==> src/rtl/nand_cpu_pkg.sv <==
`default_nettype none
//------------------------------------------------------------------------------
// Module      : nand_cpu_pkg
// Description : Shared definitions for the pipeline: the payload types carried
//               between stages and the depth limit of the inter-stage buffer.
// Revision    : 1.0 - initial release
//------------------------------------------------------------------------------
package nand_cpu_pkg;

    // Largest legal entry count for pipe_stage_buffer
    localparam int c_PSB_DEPTH_MAX = 8;

    // Fetch/decode -> register read
    typedef struct packed {
        logic [7:0] pc;
        logic [7:0] instr;
    } pr_pass_t;

    // Register read -> execute
    typedef struct packed {
        logic [7:0] pc;
        logic [3:0] opcode;
        logic [7:0] op_a;
        logic [7:0] op_b;
        logic [2:0] rd;
    } act_pass_t;

    // Execute -> writeback
    typedef struct packed {
        logic [7:0] result;
        logic [2:0] rd;
        logic       we;
    } writeback_t;

endpackage : nand_cpu_pkg
`default_nettype wire

==> src/rtl/sat_counter.sv <==
`default_nettype none
//------------------------------------------------------------------------------
// Module      : sat_counter
// Description : Event counter that sticks at its all-ones maximum and clears
//               on synchronous reset.
// Revision    : 1.0 - initial release
//------------------------------------------------------------------------------
module sat_counter #(
    parameter int WIDTH = 16
) (
    input  logic             clk,
    input  logic             rst,
    input  logic             i_inc,
    output logic [WIDTH-1:0] o_count
);

    logic [WIDTH-1:0] r_count;

    // Count qualifying cycles, holding once the maximum is reached
    always_ff @(posedge clk) begin
        if (rst) begin
            r_count <= '0;
        end else if (i_inc && (r_count != {WIDTH{1'b1}})) begin
            r_count <= r_count + WIDTH'(1);
        end
    end

    assign o_count = r_count;

endmodule : sat_counter
`default_nettype wire

==> src/rtl/pipe_stage_buffer.sv <==
`default_nettype none
//------------------------------------------------------------------------------
// Module      : pipe_stage_buffer
// Description : Small valid/ready FIFO placed between pipeline stages, with
//               flush for redirects. No same-cycle bypass; outputs come from
//               registers only.
//               Optional macro PIPE_STAGE_BUFFER_STATS_EN adds stall and
//               flush statistics counters.
// Revision    : 1.0 - initial release
//------------------------------------------------------------------------------
module pipe_stage_buffer
    import nand_cpu_pkg::*;
#(
    parameter int DATA_W = 16,
    parameter int DEPTH  = 2
) (
    input  logic                       clk,
    input  logic                       rst,
    input  logic                       i_valid,
    input  logic [DATA_W-1:0]          i_data,
    output logic                       o_ready,
    input  logic                       i_flush,
    output logic                       o_valid,
    output logic [DATA_W-1:0]          o_data,
    input  logic                       i_ready,
    output logic [$clog2(DEPTH+1)-1:0] o_count
`ifdef PIPE_STAGE_BUFFER_STATS_EN
    ,
    output logic [31:0]                o_stall_cycles,
    output logic [15:0]                o_flush_count
`endif
);

    // A single-entry buffer still needs a one-bit pointer
    localparam int CNT_W = $clog2(DEPTH + 1);
    localparam int PTR_W = (DEPTH > 1) ? $clog2(DEPTH) : 1;

    localparam logic [CNT_W-1:0] c_DEPTH    = CNT_W'(DEPTH);
    localparam logic [PTR_W-1:0] c_LAST_PTR = PTR_W'(DEPTH - 1);

    logic [DATA_W-1:0] r_mem [DEPTH];
    logic [PTR_W-1:0]  r_wr_ptr;
    logic [PTR_W-1:0]  r_rd_ptr;
    logic [CNT_W-1:0]  r_count;

    logic              w_push;
    logic              w_pop;
    logic [PTR_W-1:0]  w_wr_ptr_nxt;
    logic [PTR_W-1:0]  w_rd_ptr_nxt;

    // Handshake flags derive only from the occupancy register
    assign o_ready = (r_count < c_DEPTH);
    assign o_valid = (r_count != '0);
    assign o_count = r_count;

    // Flush suppresses both transfers in its cycle
    assign w_push = i_valid && o_ready && !i_flush;
    assign w_pop  = o_valid && i_ready && !i_flush;

    // Explicit wrap so non-power-of-two depths cycle correctly
    assign w_wr_ptr_nxt = (r_wr_ptr == c_LAST_PTR) ? '0 : r_wr_ptr + PTR_W'(1);
    assign w_rd_ptr_nxt = (r_rd_ptr == c_LAST_PTR) ? '0 : r_rd_ptr + PTR_W'(1);

    // Head payload is forced to zero whenever nothing is presented
    always_comb begin
        o_data = '0;
        if (o_valid) begin
            o_data = r_mem[r_rd_ptr];
        end
    end

    // Pointer and occupancy update; reset outranks flush, flush outranks traffic
    always_ff @(posedge clk) begin
        if (rst || i_flush) begin
            r_wr_ptr <= '0;
            r_rd_ptr <= '0;
            r_count  <= '0;
        end else begin
            if (w_push) begin
                r_wr_ptr <= w_wr_ptr_nxt;
            end
            if (w_pop) begin
                r_rd_ptr <= w_rd_ptr_nxt;
            end
            case ({w_push, w_pop})
                2'b10:   r_count <= r_count + CNT_W'(1);
                2'b01:   r_count <= r_count - CNT_W'(1);
                default: r_count <= r_count;
            endcase
        end
    end

    // Storage needs no reset: unread entries are masked by o_valid
    always_ff @(posedge clk) begin
        if (w_push) begin
            r_mem[r_wr_ptr] <= i_data;
        end
    end

`ifdef PIPE_STAGE_BUFFER_STATS_EN
    logic w_stall;
    assign w_stall = i_valid && !o_ready;

    sat_counter #(
        .WIDTH   (32)
    ) u_stall_cnt (
        .clk     (clk),
        .rst     (rst),
        .i_inc   (w_stall),
        .o_count (o_stall_cycles)
    );

    sat_counter #(
        .WIDTH   (16)
    ) u_flush_cnt (
        .clk     (clk),
        .rst     (rst),
        .i_inc   (i_flush),
        .o_count (o_flush_count)
    );
`endif

endmodule : pipe_stage_buffer
`default_nettype wire

==> config.mk <==
export PLATFORM = asap7
export DESIGN_NAME = pipe_stage_buffer
export DESIGN_NICKNAME = d
export VERILOG_FILES = /design/src/rtl/nand_cpu_pkg.sv /design/src/rtl/sat_counter.sv /design/src/rtl/pipe_stage_buffer.sv
export SDC_FILE = /design/constraint.sdc
export NUM_CORES = 1
export LEC_CHECK = 0
export ABC_CLOCK_PERIOD_IN_PS = 240
export BUFFER_PORTS_ARGS = -buffer_cell BUFx2_ASAP7_75t_R
export CAP_MARGIN = 20
export CORE_MARGIN = 1
export CORE_UTILIZATION = 50
export CORNER = TC
export CTS_BUF_LIST = BUFx8_ASAP7_75t_R
export CTS_CLUSTER_SIZE = 16
export DETAILED_ROUTE_END_ITERATION = 6
export GPL_TIMING_DRIVEN = 0
export PLACE_DENSITY = 0.77
export SLEW_MARGIN = 0
export SYNTH_ARGS = -nofsm -noshare
export SYNTH_HDL_FRONTEND = slang
export SYNTH_SLANG_ARGS = --single-unit
==> constraint.sdc <==
# times in ps, capacitances in fF
create_clock -name clk -period 240 [get_ports clk]
set_input_delay 24 -clock clk [delete_from_list [all_inputs] [get_ports clk]]
set_output_delay 24 -clock clk [all_outputs]
set_load 2 [all_outputs]
==> asap7_excerpts/config.mk <==
# From asap7/config.mk (excerpt)
# A value set with ?= is a default, which the design's own settings replace.
export DONT_USE_CELLS          = *x1p*_ASAP7* *xp*_ASAP7*
export DONT_USE_CELLS          += SDF* ICG*
export IO_PLACER_H             ?= M4
export IO_PLACER_V             ?= M5
export PLACE_DENSITY ?= 0.60
export MIN_ROUTING_LAYER       ?= M2
export MIN_CLK_ROUTING_LAYER   ?= M4
export MAX_ROUTING_LAYER       ?= M7
==> asap7_excerpts/tech.lef <==
# From asap7/lef/asap7_tech_1x_201209.lef (excerpt)
LAYER M1
  TYPE ROUTING ;
  DIRECTION VERTICAL ;
  PITCH 0.036 ;
  WIDTH 0.018 ;
END M1
LAYER M2
  TYPE ROUTING ;
  DIRECTION HORIZONTAL ;
  WIDTH 0.018 ;
  PITCH 0.045 0.036 ;
END M2
LAYER M3
  TYPE ROUTING ;
  DIRECTION VERTICAL ;
  PITCH 0.036 ;
  WIDTH 0.018 ;
END M3
LAYER M4
  TYPE ROUTING ;
  DIRECTION HORIZONTAL ;
  PITCH 0.048 ;
  WIDTH 0.024 ;
END M4
LAYER M5
  TYPE ROUTING ;
  DIRECTION VERTICAL ;
  PITCH 0.048 ;
  WIDTH 0.024 ;
END M5
LAYER M6
  TYPE ROUTING ;
  DIRECTION HORIZONTAL ;
  PITCH 0.064 ;
  WIDTH 0.032 ;
END M6
LAYER M7
  TYPE ROUTING ;
  DIRECTION VERTICAL ;
  PITCH 0.064 ;
  WIDTH 0.032 ;
  TYPE ROUTING ;
  DIRECTION VERTICAL ;
END M7
# From asap7/lef/asap7sc7p5t_28_R_1x_220121a.lef (excerpt)
SITE asap7sc7p5t
  CLASS CORE ;
  SIZE 0.054 BY 0.270 ;
END asap7sc7p5t
==> asap7_excerpts/setRC.tcl <==
# From asap7/setRC.tcl (excerpt)
# kohm/um and fF/um, for estimates until the routed wires are extracted.
set_layer_rc -layer M2 -resistance 4.62311E-02 -capacitance 1.84542E-01
set_layer_rc -layer M3 -resistance 3.63251E-02 -capacitance 1.53955E-01
set_layer_rc -layer M4 -resistance 2.03083E-02 -capacitance 1.89434E-01
set_layer_rc -layer M5 -resistance 1.93005E-02 -capacitance 1.71593E-01
set_layer_rc -layer M6 -resistance 1.18619E-02 -capacitance 1.76146E-01
set_layer_rc -layer M7 -resistance 1.25311E-02 -capacitance 1.47030E-01
set_wire_rc -signal -resistance 3.23151E-02 -capacitance 1.73323E-01
set_wire_rc -clock -resistance 5.13971E-02 -capacitance 1.44549E-01
==> asap7_excerpts/cells.lib <==
/* Parts of the Liberty data used for synthesis and timing (excerpt, values as in the source).
   Cells: for some kinds of gate, the type with the most total area after synthesis of run 1. It
   also covers part of the worst setup path after synthesis of run 1. Delay tables are given for
   some arcs of that path, cut to the rows and columns near its slews and loads. Of an arc's
   conditions, only those that set its delay on the path are kept. All files have the units and
   conditions of the first. Everything else is left out. */
/* asap7/lib/NLDM/asap7sc7p5t_INVBUF_RVT_TT_nldm_220122.lib.gz */
library (asap7sc7p5t_INVBUF_RVT_TT_nldm_211120) {
  delay_model : table_lookup;
  capacitive_load_unit (1,ff);
  leakage_power_unit : "1pW";
  time_unit : "1ps";
  voltage_unit : "1V";
  nom_temperature : 25;
  nom_voltage : 0.7;
  operating_conditions (PVT_0P7V_25C) {
    process : 1;
    temperature : 25;
    voltage : 0.7;
  }
  lu_table_template (delay_template_7x7_x1) {
    variable_1 : input_net_transition;
    variable_2 : total_output_net_capacitance;
  }
  cell (BUFx3_ASAP7_75t_R) {
    area : 0.08748;
    pin (Y) {
      direction : output;
      function : "A";
      timing () {
        related_pin : "A";
        timing_sense : positive_unate;
        timing_type : combinational;
        cell_rise (delay_template_7x7_x1) {
          index_1 ("40, 80, 160");
          index_2 ("2.88, 5.76");
          values ( \
            "28.069, 32.3295", \
            "35.2581, 39.5581", \
            "44.8229, 49.3642" \
          );
        }
      }
    }
    pin (A) {
      direction : input;
      capacitance : 0.62959;
    }
  }
}
/* asap7/lib/NLDM/asap7sc7p5t_OA_RVT_TT_nldm_211120.lib.gz */
library (asap7sc7p5t_OA_RVT_TT_nldm_211120) {
  lu_table_template (delay_template_7x7_x1) {
    variable_1 : input_net_transition;
    variable_2 : total_output_net_capacitance;
  }
  cell (OA211x2_ASAP7_75t_R) {
    area : 0.11664;
    pin (Y) {
      direction : output;
      function : "(A1 * B * C) + (A2 * B * C)";
      timing () {
        related_pin : "B";
        timing_sense : positive_unate;
        timing_type : combinational;
        when : "(A1 * !A2 * C)";
        cell_rise (delay_template_7x7_x1) {
          index_1 ("20, 40");
          index_2 ("1.44, 2.88");
          values ( \
            "30.5514, 34.6914", \
            "35.2752, 39.3389" \
          );
        }
      }
    }
    pin (A1) {
      direction : input;
      capacitance : 0.488092;
    }
    pin (A2) {
      direction : input;
      capacitance : 0.516908;
    }
    pin (B) {
      direction : input;
      capacitance : 0.393812;
    }
    pin (C) {
      direction : input;
      capacitance : 0.404454;
    }
  }
  cell (OA21x2_ASAP7_75t_R) {
    area : 0.10206;
    leakage_power () {
      value : 177.822;
    }
    pin (Y) {
      direction : output;
      function : "(A1 * B) + (A2 * B)";
    }
    pin (A1) {
      direction : input;
      capacitance : 0.554684;
    }
    pin (A2) {
      direction : input;
      capacitance : 0.584891;
    }
    pin (B) {
      direction : input;
      capacitance : 0.572654;
    }
  }
}
/* asap7/lib/NLDM/asap7sc7p5t_SEQ_RVT_TT_nldm_220123.lib */
library (asap7sc7p5t_SEQ_RVT_TT_nldm_220123) {
  lu_table_template (delay_template_7x7) {
    variable_1 : input_net_transition;
    variable_2 : total_output_net_capacitance;
  }
  cell (DFFHQNx1_ASAP7_75t_R) {
    area : 0.2916;
    leakage_power () {
      value : 229.737;
    }
    pin (QN) {
      direction : output;
      function : "IQN";
      timing () {
        related_pin : "CLK";
        timing_sense : non_unate;
        timing_type : rising_edge;
        cell_fall (delay_template_7x7) {
          index_1 ("5, 10, 20");
          index_2 ("2.88, 5.76, 11.52");
          values ( \
            "58.9449, 71.3712, 92.0028", \
            "60.6831, 73.1098, 93.7363", \
            "63.9543, 76.3841, 97.0178" \
          );
        }
      }
    }
    pin (CLK) {
      direction : input;
      capacitance : 0.474736;
    }
    pin (D) {
      direction : input;
      capacitance : 0.558822;
    }
    ff (IQN,IQNN) {
      clocked_on : "CLK";
      next_state : "!D";
    }
  }
}
/* asap7/lib/NLDM/asap7sc7p5t_SIMPLE_RVT_TT_nldm_211120.lib.gz */
library (asap7sc7p5t_SIMPLE_RVT_TT_nldm_211120) {
  lu_table_template (delay_template_7x7_x1) {
    variable_1 : input_net_transition;
    variable_2 : total_output_net_capacitance;
  }
  cell (AND4x1_ASAP7_75t_R) {
    area : 0.10206;
    leakage_power () {
      value : 92.1278;
    }
    pin (Y) {
      direction : output;
      function : "(A * B * C * D)";
    }
    pin (A) {
      direction : input;
      capacitance : 0.59462;
    }
    pin (B) {
      direction : input;
      capacitance : 0.552521;
    }
    pin (C) {
      direction : input;
      capacitance : 0.549304;
    }
    pin (D) {
      direction : input;
      capacitance : 0.567779;
    }
  }
  cell (NAND2x1_ASAP7_75t_R) {
    area : 0.08748;
    pin (Y) {
      direction : output;
      function : "(!A) + (!B)";
      timing () {
        related_pin : "A";
        timing_sense : negative_unate;
        timing_type : combinational;
        cell_rise (delay_template_7x7_x1) {
          index_1 ("40, 80");
          index_2 ("2.88, 5.76");
          values ( \
            "32.1452, 43.7216", \
            "43.9521, 58.3469" \
          );
        }
      }
    }
    pin (A) {
      direction : input;
      capacitance : 0.990183;
    }
    pin (B) {
      direction : input;
      capacitance : 0.990331;
    }
  }
  cell (OR4x1_ASAP7_75t_R) {
    area : 0.10206;
    leakage_power () {
      value : 88.8269;
    }
    pin (Y) {
      direction : output;
      function : "(A) + (B) + (C) + (D)";
    }
    pin (A) {
      direction : input;
      capacitance : 0.596175;
    }
    pin (B) {
      direction : input;
      capacitance : 0.551855;
    }
    pin (C) {
      direction : input;
      capacitance : 0.547777;
    }
    pin (D) {
      direction : input;
      capacitance : 0.567232;
    }
  }
}
The excerpt's cells in the synthesized netlist of run 1
Instances and area: DFFHQNx1 (count 37, total area 10.789 um2); OA21x2 (count 20, total area 2.041 um2); OA211x2 (count 16, total area 1.866 um2); AND4x1 (count 16, total area 1.633 um2); OR4x1 (count 16, total area 1.633 um2); NAND2x1 (count 17, total area 1.487 um2); BUFx3 (count 1, total area 0.087 um2); types not in the excerpt (18) (count 82, total area 6.167 um2); total (count 205, total area 25.705 um2).

Worst setup path after synthesis of run 1, arc by arc
No wires, ideal clock.

Path type: register to output. Launch clock arrival: 0.0 ps.

Arc by arc: DFFHQNx1 (timing arc CLK -> QN, edge in and out rise -> fall, input slew 0.0 ps, load capacitance 7.55 fF, cell delay 76.1 ps); NAND2x1 (timing arc A -> Y, edge in and out fall -> rise, input slew 64.3 ps, load capacitance 4.90 fF, cell delay 48.6 ps); BUFx3 (timing arc A -> Y, edge in and out rise -> rise, input slew 59.5 ps, load capacitance 5.54 fF, cell delay 35.5 ps); OA211x2 (timing arc B -> Y, edge in and out rise -> rise, input slew 21.6 ps, load capacitance 2.00 fF, cell delay 32.5 ps).

Arrival time: 192.8 ps. Required time: 216.0 ps. Slack: 23.2 ps.

==> impl_results.md, run 1 <==
* TritonCTS buffer count at 5
* Post-Place Setup Slack at -3.46 ps
* Via count at ~2000
* Core Area at around 50 um2
* Pint at 0.000410 W
* FP Rows at 26
* Synthesis-to-layout area growth at 28.8%
* Total gr overflow at 0
* Worst-path clk slew at 15 ps
* Power Dens Cells at 16400 mW/mm2
* Setup_tns at -33.7 ps
* Setup ws final at -3.87 ps
* Final core utilization at between 60% and 70%
* Worst Skew at around 1.8 ps
* Drt initial violations at 55
* Worst R2R Start: o_count[1]
* Cells after synthesis at between 200 and 250
* CTS Buffer Depth at 2
* Total track usage at ~8%
* Largest cells by area after synthesis: DFFHQNx1 42%, OA21x2 7.9%, OA211x2 7.3%
* Global-route wire length before repair at 856 um
* Setup Viol. Count Final at 14
* Post-Syn Nets at 226
* Min-delay src: rst
* Number of H-tree levels at 2
* Hold-fix buffers at CTS at 0
* Drt first pass iters at 2
* Die area at 84.1 um2
* Vias in the first global route at approximately 1900
* Yosys reg bits at 37
* F_max at about 4.1 GHz
* WL final at between 500 and 600 um
* CTS root buffer: BUFx8
* Largest net degree at the start of global routing at 12
* Post-synth top cells: 37 x DFFHQNx1, 35 x INVx1, 20 x OA21x2
* Outcome: finished with violations
* Startpoint Class: register
* Inserted Diodes at 0
* Count leader, synth: DFFHQNx1
* CP max FO at 7
* Chip width at 9.17 um
* Yosys top cell area share at 42.0%
* Slew headroom at roughly 84%
* Synth unique cells at 25
* Initial Utilization at between 50 and 60%
* NetSw at roughly 0.00013 W
* Leakage Power at roughly 33 nW
* RSZ-0062 raised after global routing: true
* Post-synth top area cell: DFFHQNx1
* Clock Power Share at between 20% and 30%
* Share of cells above drive strength 1 at 50.0%
* Least-Margin Pin Slew at roughly 50 ps
* WP data required at 216 ps
* Ys flop type: DFFHQNx1
* R2r setup slk at roughly 14 ps
* Synth Area per Inst at around 0.13 um2
* Final min period at between 200 and 250 ps
* ANT nets after route at 0
* Fin area at 33.1 um2
* Tot Pwr at between 0.0005 and 0.0006 W
* DIE HEIGHT at slightly above 9 um
* Final hold vios at 0
* Element type at the critical path end: output port
* Max-Cap Viols at 0
* Sequential share of power at a little under half
* Comb pwr share at between 20% and 30%
* Area after DPL at 30.1 um2
* Failing checks: setup timing
* Top-Level Pins at a little over 40
* Final nets at 280
* CTS tree: built
* Crit Path Class: register to output port
* WL per Instance at between 1.5 and 2 um
* RePlAce Congestion at approximately 0.5
* Maximum VDD drop at around 3.7 mV
* # port buffers at 39
* Sw Ratio at approximately a quarter
* Fillcell total at 273
* Tcrit/Tclk final at 102%
* Clock Sinks at 37
* Min-Delay Path Class: input port to register
* Sequential area share after synthesis at between 40% and 50%
* Crit path DAT at 220 ps
* Clk Latency, worst-skew pair at 47 ps
* Cell Area, Synth at about 26 um2
* Async S/R FF share, synth at 0%
* DRC at 0
* Yosys Warn Count at 1
* Hpwl dp at 360 um
* Max Transition Viols Final at 0
* Vias per std cell at approximately 6.6
## per-layer routing
metal  wire, um  share of wire, %  global-route usage, %
M7            0                 0                      0
M6            0                 0                      0
M5           25               4.6                   3.35
M4           58                11                   3.74
M3          264                48                   15.9
M2          200                36                   16.6
## registers in the layout, indices dropped and copies added, names as in the netlist, named ones only
name and count:
r_wr_ptr 1, r_rd_ptr 1, r_mem 32, o_count 2
## path summary, 6_finish.rpt
check                end  cells past startpoint
max           o_data[13]                      4
min           o_count[0]                      3
max reg2reg  r_mem[1][1]                      5
min reg2reg  r_mem[1][7]                      2
## power groups by stage
stage	clock network (W)	logic (W)	registers (W)
floorplan	0	0.0000932	0.000265
global placement	0	0.000112	0.000265
detailed placement	0	0.000113	0.000266
CTS	0.000162	0.000118	0.000260
global route	0.000169	0.000125	0.000262
finish	0.000162	0.000120	0.000260
## through the flow
stage / cells / hold slack (ps)
after detailed placement: 296 / 64.4
after global routing: 312 / 9.71
after floorplan: 205 / 43.4
after CTS: 312 / 10.2
final: 312 / 10.1
after global placement: 296 / 63.6
## layout by cell type (no fill, tap or decap), drive strengths merged
| cell type | instances |
|---|---|
| OR4 | 16 |
| OA211 | 16 |
| AND4 | 16 |
| INV | 37 |
| BUF | 69 |
| AND2 | 4 |
| OR3 | 2 |
| AO21 | 17 |
| AND3 | 2 |
| OAI21 | 1 |
| XNOR2 | 1 |
| DFFHQN | 37 |
| NAND2 | 18 |
| AOI21 | 2 |
| NOR2 | 2 |
| OA21 | 20 |
## critical path: stages (launching register included)
cell,delay (ps)
DFFHQNx2,76
BUFx6f,30
NAND2x1,9
OA211x2,37
BUFx6f,19
## cells by family (layout without fill, tap and decap cells)
family          count (synthesis)  count (layout)  share of synthesized area (%)
flops                          37              37                           42.0
simple gates                   60              60                           23.2
xor+xnor                        1               1                          0.624
buf+inv                        51             106                           11.3
compound gates                 56              56                           22.9
## final cells by class
cell class,count,area (um2),share of cell area [%]
Sequential cell,37,10.8,32.7
Timing Repair Buffer,47,4.24,12.8
Multi-Input combinational cell,117,12.1,36.7
Buffer,15,1.50,4.54
Inverter,36,1.59,4.80
Clock buffer,7,1.22,3.70
Tap cell,52,1.52,4.58
Clock inverter,1,0.0583,0.176
## repair_timing
item / 4_1_cts / 5_1_grt
setup buffers: 6 / 0
endpoints found under the hold margin: 0 / 0
gates resized for setup: 34 / 6
cloned: 2 / 0
endpoints found under the setup margin: 17 / 16
pin swaps: 11 / 6
Power figures use the tool's default switching activity.
==> inputs of run 2 (changes only) <==
--- a/config.mk
+++ b/config.mk
@@ -5,17 +5,16 @@
 export SDC_FILE = /design/constraint.sdc
 export NUM_CORES = 1
 export LEC_CHECK = 0
-export ABC_CLOCK_PERIOD_IN_PS = 240
+export ABC_CLOCK_PERIOD_IN_PS = 210
 export BUFFER_PORTS_ARGS = -buffer_cell BUFx2_ASAP7_75t_R
 export CAP_MARGIN = 20
 export CORE_MARGIN = 1
 export CORE_UTILIZATION = 50
 export CORNER = TC
 export CTS_BUF_LIST = BUFx8_ASAP7_75t_R
-export CTS_CLUSTER_SIZE = 16
 export DETAILED_ROUTE_END_ITERATION = 6
 export GPL_TIMING_DRIVEN = 0
-export PLACE_DENSITY = 0.77
+export PLACE_DENSITY = 0.78
 export SLEW_MARGIN = 0
 export SYNTH_ARGS = -nofsm -noshare
 export SYNTH_HDL_FRONTEND = slang
==> constraint.sdc (replaced) <==
# times in ps, capacitances in fF
create_clock -name clk -period 210 [get_ports clk]
set_input_delay 21 -clock clk [delete_from_list [all_inputs] [get_ports clk]]
set_output_delay 21 -clock clk [all_outputs]
set_load 2 [all_outputs]
==> run 2 against run 1 <==
Compared with the run above:
- the flow still finishes with violations (setup timing)
- sequential cell count did not move
- worst setup slack got worse by 28 ps
- core utilization rose by 1.3 points
- non-clock buffer count rose by 3
- clock power rose by 14%
- critical path depth fell by 1
- clock skew fell by 0.074 ps
- first-iteration DRC count fell by 75%
- critical endpoint unchanged
==> impl_results.md, run 2 (synthesized netlist as in run 1, its figures left out) <==
* Total gr overflow at 0 (unchanged)
* Worst Skew at 1.68 ps (was 1.76 ps)
* Setup Viol. Count Final at 16 (was 14)
* Fin area at 33.8 um2 (was 33.1 um2)
* Worst R2R Path Depth at 5 (unchanged)
* Maximum VDD drop at 5.25 mV (was 3.72 mV)
* TritonCTS buffer count at 5 (unchanged)
* Max FFs per register at 32 (unchanged)
* WL per Instance at 1.68 um (was 1.76 um)
* Global-route wire length before repair at 822 um (was 856 um)
* Top Layer Used: M5 (unchanged)
* R2r setup slk at 2 ps (was 14 ps)
* Drt first pass iters at 2 (unchanged)
* Top Family by Delay on Critical Path: flip-flops (unchanged)
* Crit Path Class: register to output port (unchanged)
* Multi-input gate area at 12.1 um2 (unchanged)
* Inserted Diodes at 0 (unchanged)
* Number of H-tree levels at 2 (unchanged)
* CTS Buffer Depth at 2 (unchanged)
* Startpoint Class: register (unchanged)
* Most common cell after layout, fill and taps aside: INVx1 (unchanged)
* RePlAce Congestion at 0.494 (was 0.501)
* Fillcell total at 283 (was 273)
* Final Non-Filler Cells at 315 (was 312)
* ANT nets after route at 0 (unchanged)
* Routed wl M3 at 244 um (was 264 um)
* CTS root buffer: BUFx8 (unchanged)
* # port buffers at 39 (unchanged)
* WP data required at 189 ps (was 216 ps)
* Drt initial violations at 14 (was 55)
* Largest net degree at the start of global routing at 12 (unchanged)
* Hold-fix buffers at CTS at 0 (unchanged)
* Chip width at 9.17 um (unchanged)
* Final min period at 242 ps
* Hold_ws at 7.87 ps (was 10.1 ps)
* DRC at 0 (unchanged)
* Synthesis-to-layout area growth at 31.3% (was 28.8%)
* Min-Delay Path Class: input port to register (unchanged)
* Worst R2R Start: o_count[1] (unchanged)
* Tcrit/Tclk final at 115%
* Vias in the first global route at 1842 (was 1922)
* Sequential cell area at 10.8 um2 (unchanged)
* Total track usage at 7.67% (was 8.12%)
* CP max FO at 10 (was 7)
* Max Transition Viols Final at 0 (unchanged)
* Largest reg by FF count: r_mem (unchanged)
* Power Dens Cells at 18400 mW/mm2 (was 16400 mW/mm2)
* Cell Chain, Critical Path: BUFx4f, OA211x2, BUFx3 (was BUFx6f, NAND2x1, OA211x2, BUFx6f)
* Worst r2r dst: r_mem[0][9] (was r_mem[1][1])
* Worst-path clk slew at 15 ps (about the same)
* Outcome: finished with violations (unchanged)
* WP buf/inv at 2 (unchanged)
* Final hold vios at 0 (unchanged)
* Slew headroom at 84.2% (was 84.3%)
* FP Rows at 26 (unchanged)
* Failing checks: setup timing (unchanged)
* Clock Sinks at 37 (unchanged)
* Leakage Power at 34.1 nW (was 32.6 nW)
* F_max at around 4.1 GHz
* CTS tree: built (unchanged)
* Via count at 2054 (was 2050)
* Clk Latency, worst-skew pair at 46 ps (was 47 ps)
* Top-Level Pins at 41 (unchanged)
* Hold path depth at 3 (unchanged)
* Setup ws final at -31.6 ps (was -3.87 ps)
* CP max stage cell: DFFHQNx2 (unchanged)
* M4 wire len at 49 um (was 58 um)
* Core Area at 50.0 um2 (unchanged)
* Vias per std cell at 6.52 (was 6.57)
* Initial Utilization at 51.4% (unchanged)
* DIE HEIGHT at 9.17 um (unchanged)
* Final nets at 283 (was 280)
* Element type at the critical path end: output port (unchanged)
* Setup_tns at -465 ps (was -33.7 ps)
* Die area at 84.1 um2 (unchanged)
* Area after DPL at 30.1 um2 (about the same)
* Share of cells above drive strength 1 at 50.6% (was 50.0%)
* Crit path DAT at 221 ps (was 220 ps)
* WL final at 530 um (was 549 um)
* Post-Place Cells at 296 (unchanged)
* M2 wire length at 211 um (was 200 um)
* Least-Margin Pin Slew at 50.7 ps (was 50.4 ps)
* Min-delay src: rst (unchanged)
* Tot Pwr at 0.000622 W (was 0.000542 W)
* Max-Cap Viols at 0 (unchanged)
* Hold Crit Endpoint: o_count[0] (unchanged)
* Slowest stage delay, CP at 80 ps (was 76 ps)
* Hpwl dp at 360 um (about the same)
* Most frequent cells in the layout: 35 x INVx1, 34 x DFFHQNx1, 27 x BUFx2, 20 x OA21x2 (was 35 x INVx1, 34 x DFFHQNx1, 30 x BUFx2, 20 x OA21x2, 17 x BUFx3)
* RSZ-0062 raised after global routing: true (unchanged)
[run 2: cell types whose count changed in the layout (fill, tap and decap cells not counted)]
cell	before	now
BUFx2	30	27
BUFx6f	11	17
[run 2: stage by stage]
| step | utilization (%) | worst slack (ps) |
|---|---|---|
| 3_5_place_dp | 60.1 | -25.4 |
| 3_3_place_gp | 60.1 | -24.5 |
| 2_1_floorplan | - | 4.20 |
| 6_report | 67.5 | -31.6 |
| 4_1_cts | 66.7 | -28.1 |
| 5_1_grt | 67.5 | -36.7 |
[run 2: worst max-delay path by stage]
stage | endpoint | slack [ps] | cells past startpoint
after floorplan | o_data[0] | 4 | 3
after CTS | o_data[13] | -28 | 3
after detailed placement | o_data[1] | -25 | 4
after global routing | o_data[13] | -37 | 3
final | o_data[13] | -32 | 3
after global placement | o_data[3] | -25 | 4
[run 2: power breakdown]
part	internal, W	total [W]	switching (W)
Combinational	0.0000788	0.000140	0.0000611
Clock	0.000114	0.000184	0.0000703
Sequential	0.000279	0.000298	0.0000189
[run 2: layout make-up]
cell class,count,area share [%]
multi-input combinational,117,35.9
sequential,37,32.1
timing repair buffer,50,14.1
buffer,15,4.88
inverter,36,4.71
tap,52,4.49
clock buffer,7,3.63
clock inverter,1,0.173
[run 2: repair_timing]
item | in CTS | in global routing
setup buffers | 9 | 0
gates cloned | 2 | 1
endpoints found under the setup margin | 23 | 36
resized for setup | 44 | 10
pin swaps | 19 | 5
[run 2: routing by layer]
layer	track usage, %	vias to the layer above
M1	-	817
M2	17.0	1083
M3	14.4	122
M4	2.73	32
M5	3.35	0
M6	0	0
M7	0	-
[run 2: worst reg2reg max path, stage by stage (launching register included)]
cell and delay (ps):
DFFHQNx2 65, BUFx6f 25, NAND2x2 12, OR3x2 50, BUFx6f 29, AO21x2 25
==> inputs of run 3 (changes only) <==
--- a/config.mk
+++ b/config.mk
@@ -5,16 +5,17 @@
 export SDC_FILE = /design/constraint.sdc
 export NUM_CORES = 1
 export LEC_CHECK = 0
-export ABC_CLOCK_PERIOD_IN_PS = 210
 export BUFFER_PORTS_ARGS = -buffer_cell BUFx2_ASAP7_75t_R
 export CAP_MARGIN = 20
+export CELL_PAD_IN_SITES_DETAIL_PLACEMENT = 1
+export CELL_PAD_IN_SITES_GLOBAL_PLACEMENT = 2
 export CORE_MARGIN = 1
-export CORE_UTILIZATION = 50
+export CORE_UTILIZATION = 32
 export CORNER = TC
 export CTS_BUF_LIST = BUFx8_ASAP7_75t_R
 export DETAILED_ROUTE_END_ITERATION = 6
 export GPL_TIMING_DRIVEN = 0
-export PLACE_DENSITY = 0.78
+export PLACE_DENSITY_LB_ADDON = 0.1
 export SLEW_MARGIN = 0
 export SYNTH_ARGS = -nofsm -noshare
 export SYNTH_HDL_FRONTEND = slang
==> run 3 against run 2 <==
Compared with the run above:
- the flow still finishes with violations (setup timing)
- cell count up 3.5%
- combinational power about the same
- clock skew about the same
- first-iteration DRC count up 79%
- total power down 4.5%
- critical path type unchanged
- critical endpoint is now o_data[8]
- largest power group unchanged
==> impl_results.md, run 3 (synthesized netlist as in run 1, its figures left out) <==
* Worst R2R Path Depth at 4 (was 5)
* Most frequent cells in the layout: 35 x INVx1, 34 x DFFHQNx1, 27 x BUFx2, 20 x OA21x2, 18 x BUFx3 (was 35 x INVx1, 34 x DFFHQNx1, 27 x BUFx2, 20 x OA21x2)
* Setup ws final at -30.7 ps (was -31.6 ps)
* Core Area at 77.0 um2 (was 50.0 um2)
* Largest net degree at the start of global routing at 17 (was 12)
* Maximum VDD drop at 4.69 mV (was 5.25 mV)
* Fillcell total at 494 (was 283)
* Number of H-tree levels at 2 (unchanged)
* F_max at 4.15 GHz (was 4.14 GHz)
* Tcrit/Tclk final at 115% (about the same)
* Setup Viol. Count Final at 16 (unchanged)
* Clk Latency, worst-skew pair at 47 ps (was 46 ps)
* Max Transition Viols Final at 0 (unchanged)
* Min-Delay Path Class: input port to register (unchanged)
* Comb pwr share at 23.6% (was 22.5%)
* WL final at 629 um (was 530 um)
* CTS Buffer Depth at 2 (unchanged)
* Sequential cell area at 10.8 um2 (unchanged)
* Worst setup endpoint: o_data[8] (was o_data[13])
* Slowest stage delay, CP at 80 ps (about the same)
* Leakage Power at 33.3 nW (was 34.1 nW)
* Worst-path clk slew at 15 ps (about the same)
* Most common cell after layout, fill and taps aside: INVx1 (unchanged)
* Hpwl dp at 430 um (was 360 um)
* Max-Cap Viols at 0 (unchanged)
* Outcome: finished with violations (unchanged)
* Top Family by Delay on Critical Path: flip-flops (unchanged)
* RSZ-0062 raised after global routing: true (unchanged)
* CTS tree: built (unchanged)
* Initial Utilization at 33.4% (was 51.4%)
* CP max stage cell: DFFHQNx2 (unchanged)
* Area after DPL at 30.4 um2 (was 30.1 um2)
* Grt M4 use at 2.13% (was 2.73%)
* Fin area at 33.7 um2 (was 33.8 um2)
* WP data required at 189 ps (about the same)
* CP max FO at 10 (unchanged)
* Total gr overflow at 0 (unchanged)
* Worst r2r dst: r_mem[1][3] (was r_mem[0][9])
* Post-Place Cells at 308 (was 296)
* Sequential share of power at 50.1% (was 47.9%)
* Gr busiest metal: M2 (unchanged)
* Final core utilization at 43.8% (was 67.5%)
* Drt initial violations at 25 (was 14)
* Crit path DAT at 220 ps (was 221 ps)
* Synthesis-to-layout area growth at 31.1% (was 31.3%)
* WL per Instance at 1.93 um (was 1.68 um)
* Clock Sinks at 37 (unchanged)
* R2r setup slk at 7 ps (was 2 ps)
* Slew headroom at 83.9% (was 84.2%)
* Total track usage at 6.49% (was 7.67%)
* Setup_tns at -469 ps (was -465 ps)
* Sw Ratio at 25.6% (was 24.2%)
* Drt first pass iters at 2 (unchanged)
* Clock Power Share at 26.4% (was 29.6%)
* Vias in the first global route at 1946 (was 1842)
* Hold-fix buffers at CTS at 0 (unchanged)
* Inserted Diodes at 0 (unchanged)
* Via count at 1948 (was 2054)
* GR Layer Usage M2 at 14.9% (was 17.0%)
* Startpoint Class: register (unchanged)
* Global-route wire length before repair at 971 um (was 822 um)
* ANT nets after route at 0 (unchanged)
* Critical path depth at 3 (unchanged)
* Cell Chain, Critical Path: BUFx4f, OA211x2, BUFx3 (unchanged)
* Power Dens Cells at 17600 mW/mm2 (was 18400 mW/mm2)
* Pint at 0.000442 W (was 0.000472 W)
* Multi-input gate area at 12.1 um2 (about the same)
* Worst R2R Start: o_count[1] (unchanged)
* Vias per std cell at 5.98 (was 6.52)
* Crit Path Class: register to output port (unchanged)
* Final hold vios at 0 (unchanged)
* DRC at 0 (unchanged)
* Top-Level Pins at 41 (unchanged)
* DIE HEIGHT at 11.0 um (was 9.17 um)
* Global routing usage on M3 at 12.5% (was 14.4%)
* WP buf/inv at 2 (unchanged)
* CTS root buffer: BUFx8 (unchanged)
* FP Rows at 32 (was 26)
* NetSw at 0.000152 W (was 0.000150 W)
* RePlAce Congestion at 0.528 (was 0.494)
* Chip width at 11.0 um (was 9.17 um)
* Element type at the critical path end: output port (unchanged)
* Max FFs per register at 32 (unchanged)
* TritonCTS buffer count at 5 (unchanged)
* Least-Margin Pin Slew at 51.4 ps (was 50.7 ps)
* Share of cells above drive strength 1 at 50.0% (was 50.6%)
* Worst Skew at 1.68 ps (about the same)
* Final nets at 283 (unchanged)
* Die area at 120 um2 (was 84.1 um2)
* # port buffers at 39 (unchanged)
* Final Non-Filler Cells at 326 (was 315)
* Largest reg by FF count: r_mem (unchanged)
* Failing checks: setup timing (unchanged)
* Final min period at 241 ps (was 242 ps)
-- run 3: how the worst min path moves through the flow --
stage | start | to | slack [ps] | cells after the start
global route | rst | register | 9 | 3
finish | rst | o_count[0] | 8 | 3
floorplan | rst | register | 40 | 2
global placement | i_data[3] | r_mem[0][3] | 61 | 3
detailed placement | i_data[3] | r_mem[0][3] | 61 | 3
CTS | rst | o_count[0] | 8 | 3
-- run 3: repair_timing --
| action | CTS | global route |
|---|---|---|
| pin swaps | 15 | 5 |
| setup endpoints to repair | 36 | 41 |
| gates cloned | 2 | 1 |
| gates resized for setup | 39 | 14 |
| hold endpoints to repair | 0 | 0 |
| setup buffers | 7 | 2 |
-- run 3: final cells by class --
class	instances	area share, %
Timing Repair Buffer	51	14.1
Clock buffer	5	2.60
Inverter	36	4.71
Buffer	14	4.71
Tap cell	64	5.54
Sequential cell	37	32.1
Multi-Input combinational cell	117	35.8
Clock inverter	2	0.389
-- run 3: power by group through the flow --
stage / registers [W] / clock network (W) / logic (W)
finish: 0.000297 / 0.000157 / 0.000140
global route: 0.000299 / 0.000166 / 0.000148
CTS: 0.000298 / 0.000159 / 0.000137
detailed placement: 0.000304 / 0 / 0.000130
global placement: 0.000304 / 0 / 0.000130
floorplan: 0.000302 / 0 / 0.000107
-- run 3: worst min-delay path: stages --
cell and delay [ps]:
BUFx2 13, NOR2x1 15, OA21x2 21
-- run 3: stage by stage --
step / hold WS [ps] / power (W) / worst slack (ps)
floorplan: 40.4 / 0.000409 / 4.20
global placement: 61.1 / 0.000434 / -30.3
detailed placement: 61.1 / 0.000435 / -28.9
CTS: 8.43 / 0.000594 / -31.9
global route: 8.78 / 0.000614 / -38.0
finish: 8.28 / 0.000594 / -30.7
-- run 3: metal layers --
metal,vias up,routed length (um)
M1,816,-
M2,1019,275
M3,85,294
M4,28,37
M5,0,21
M6,0,0
M7,-,0
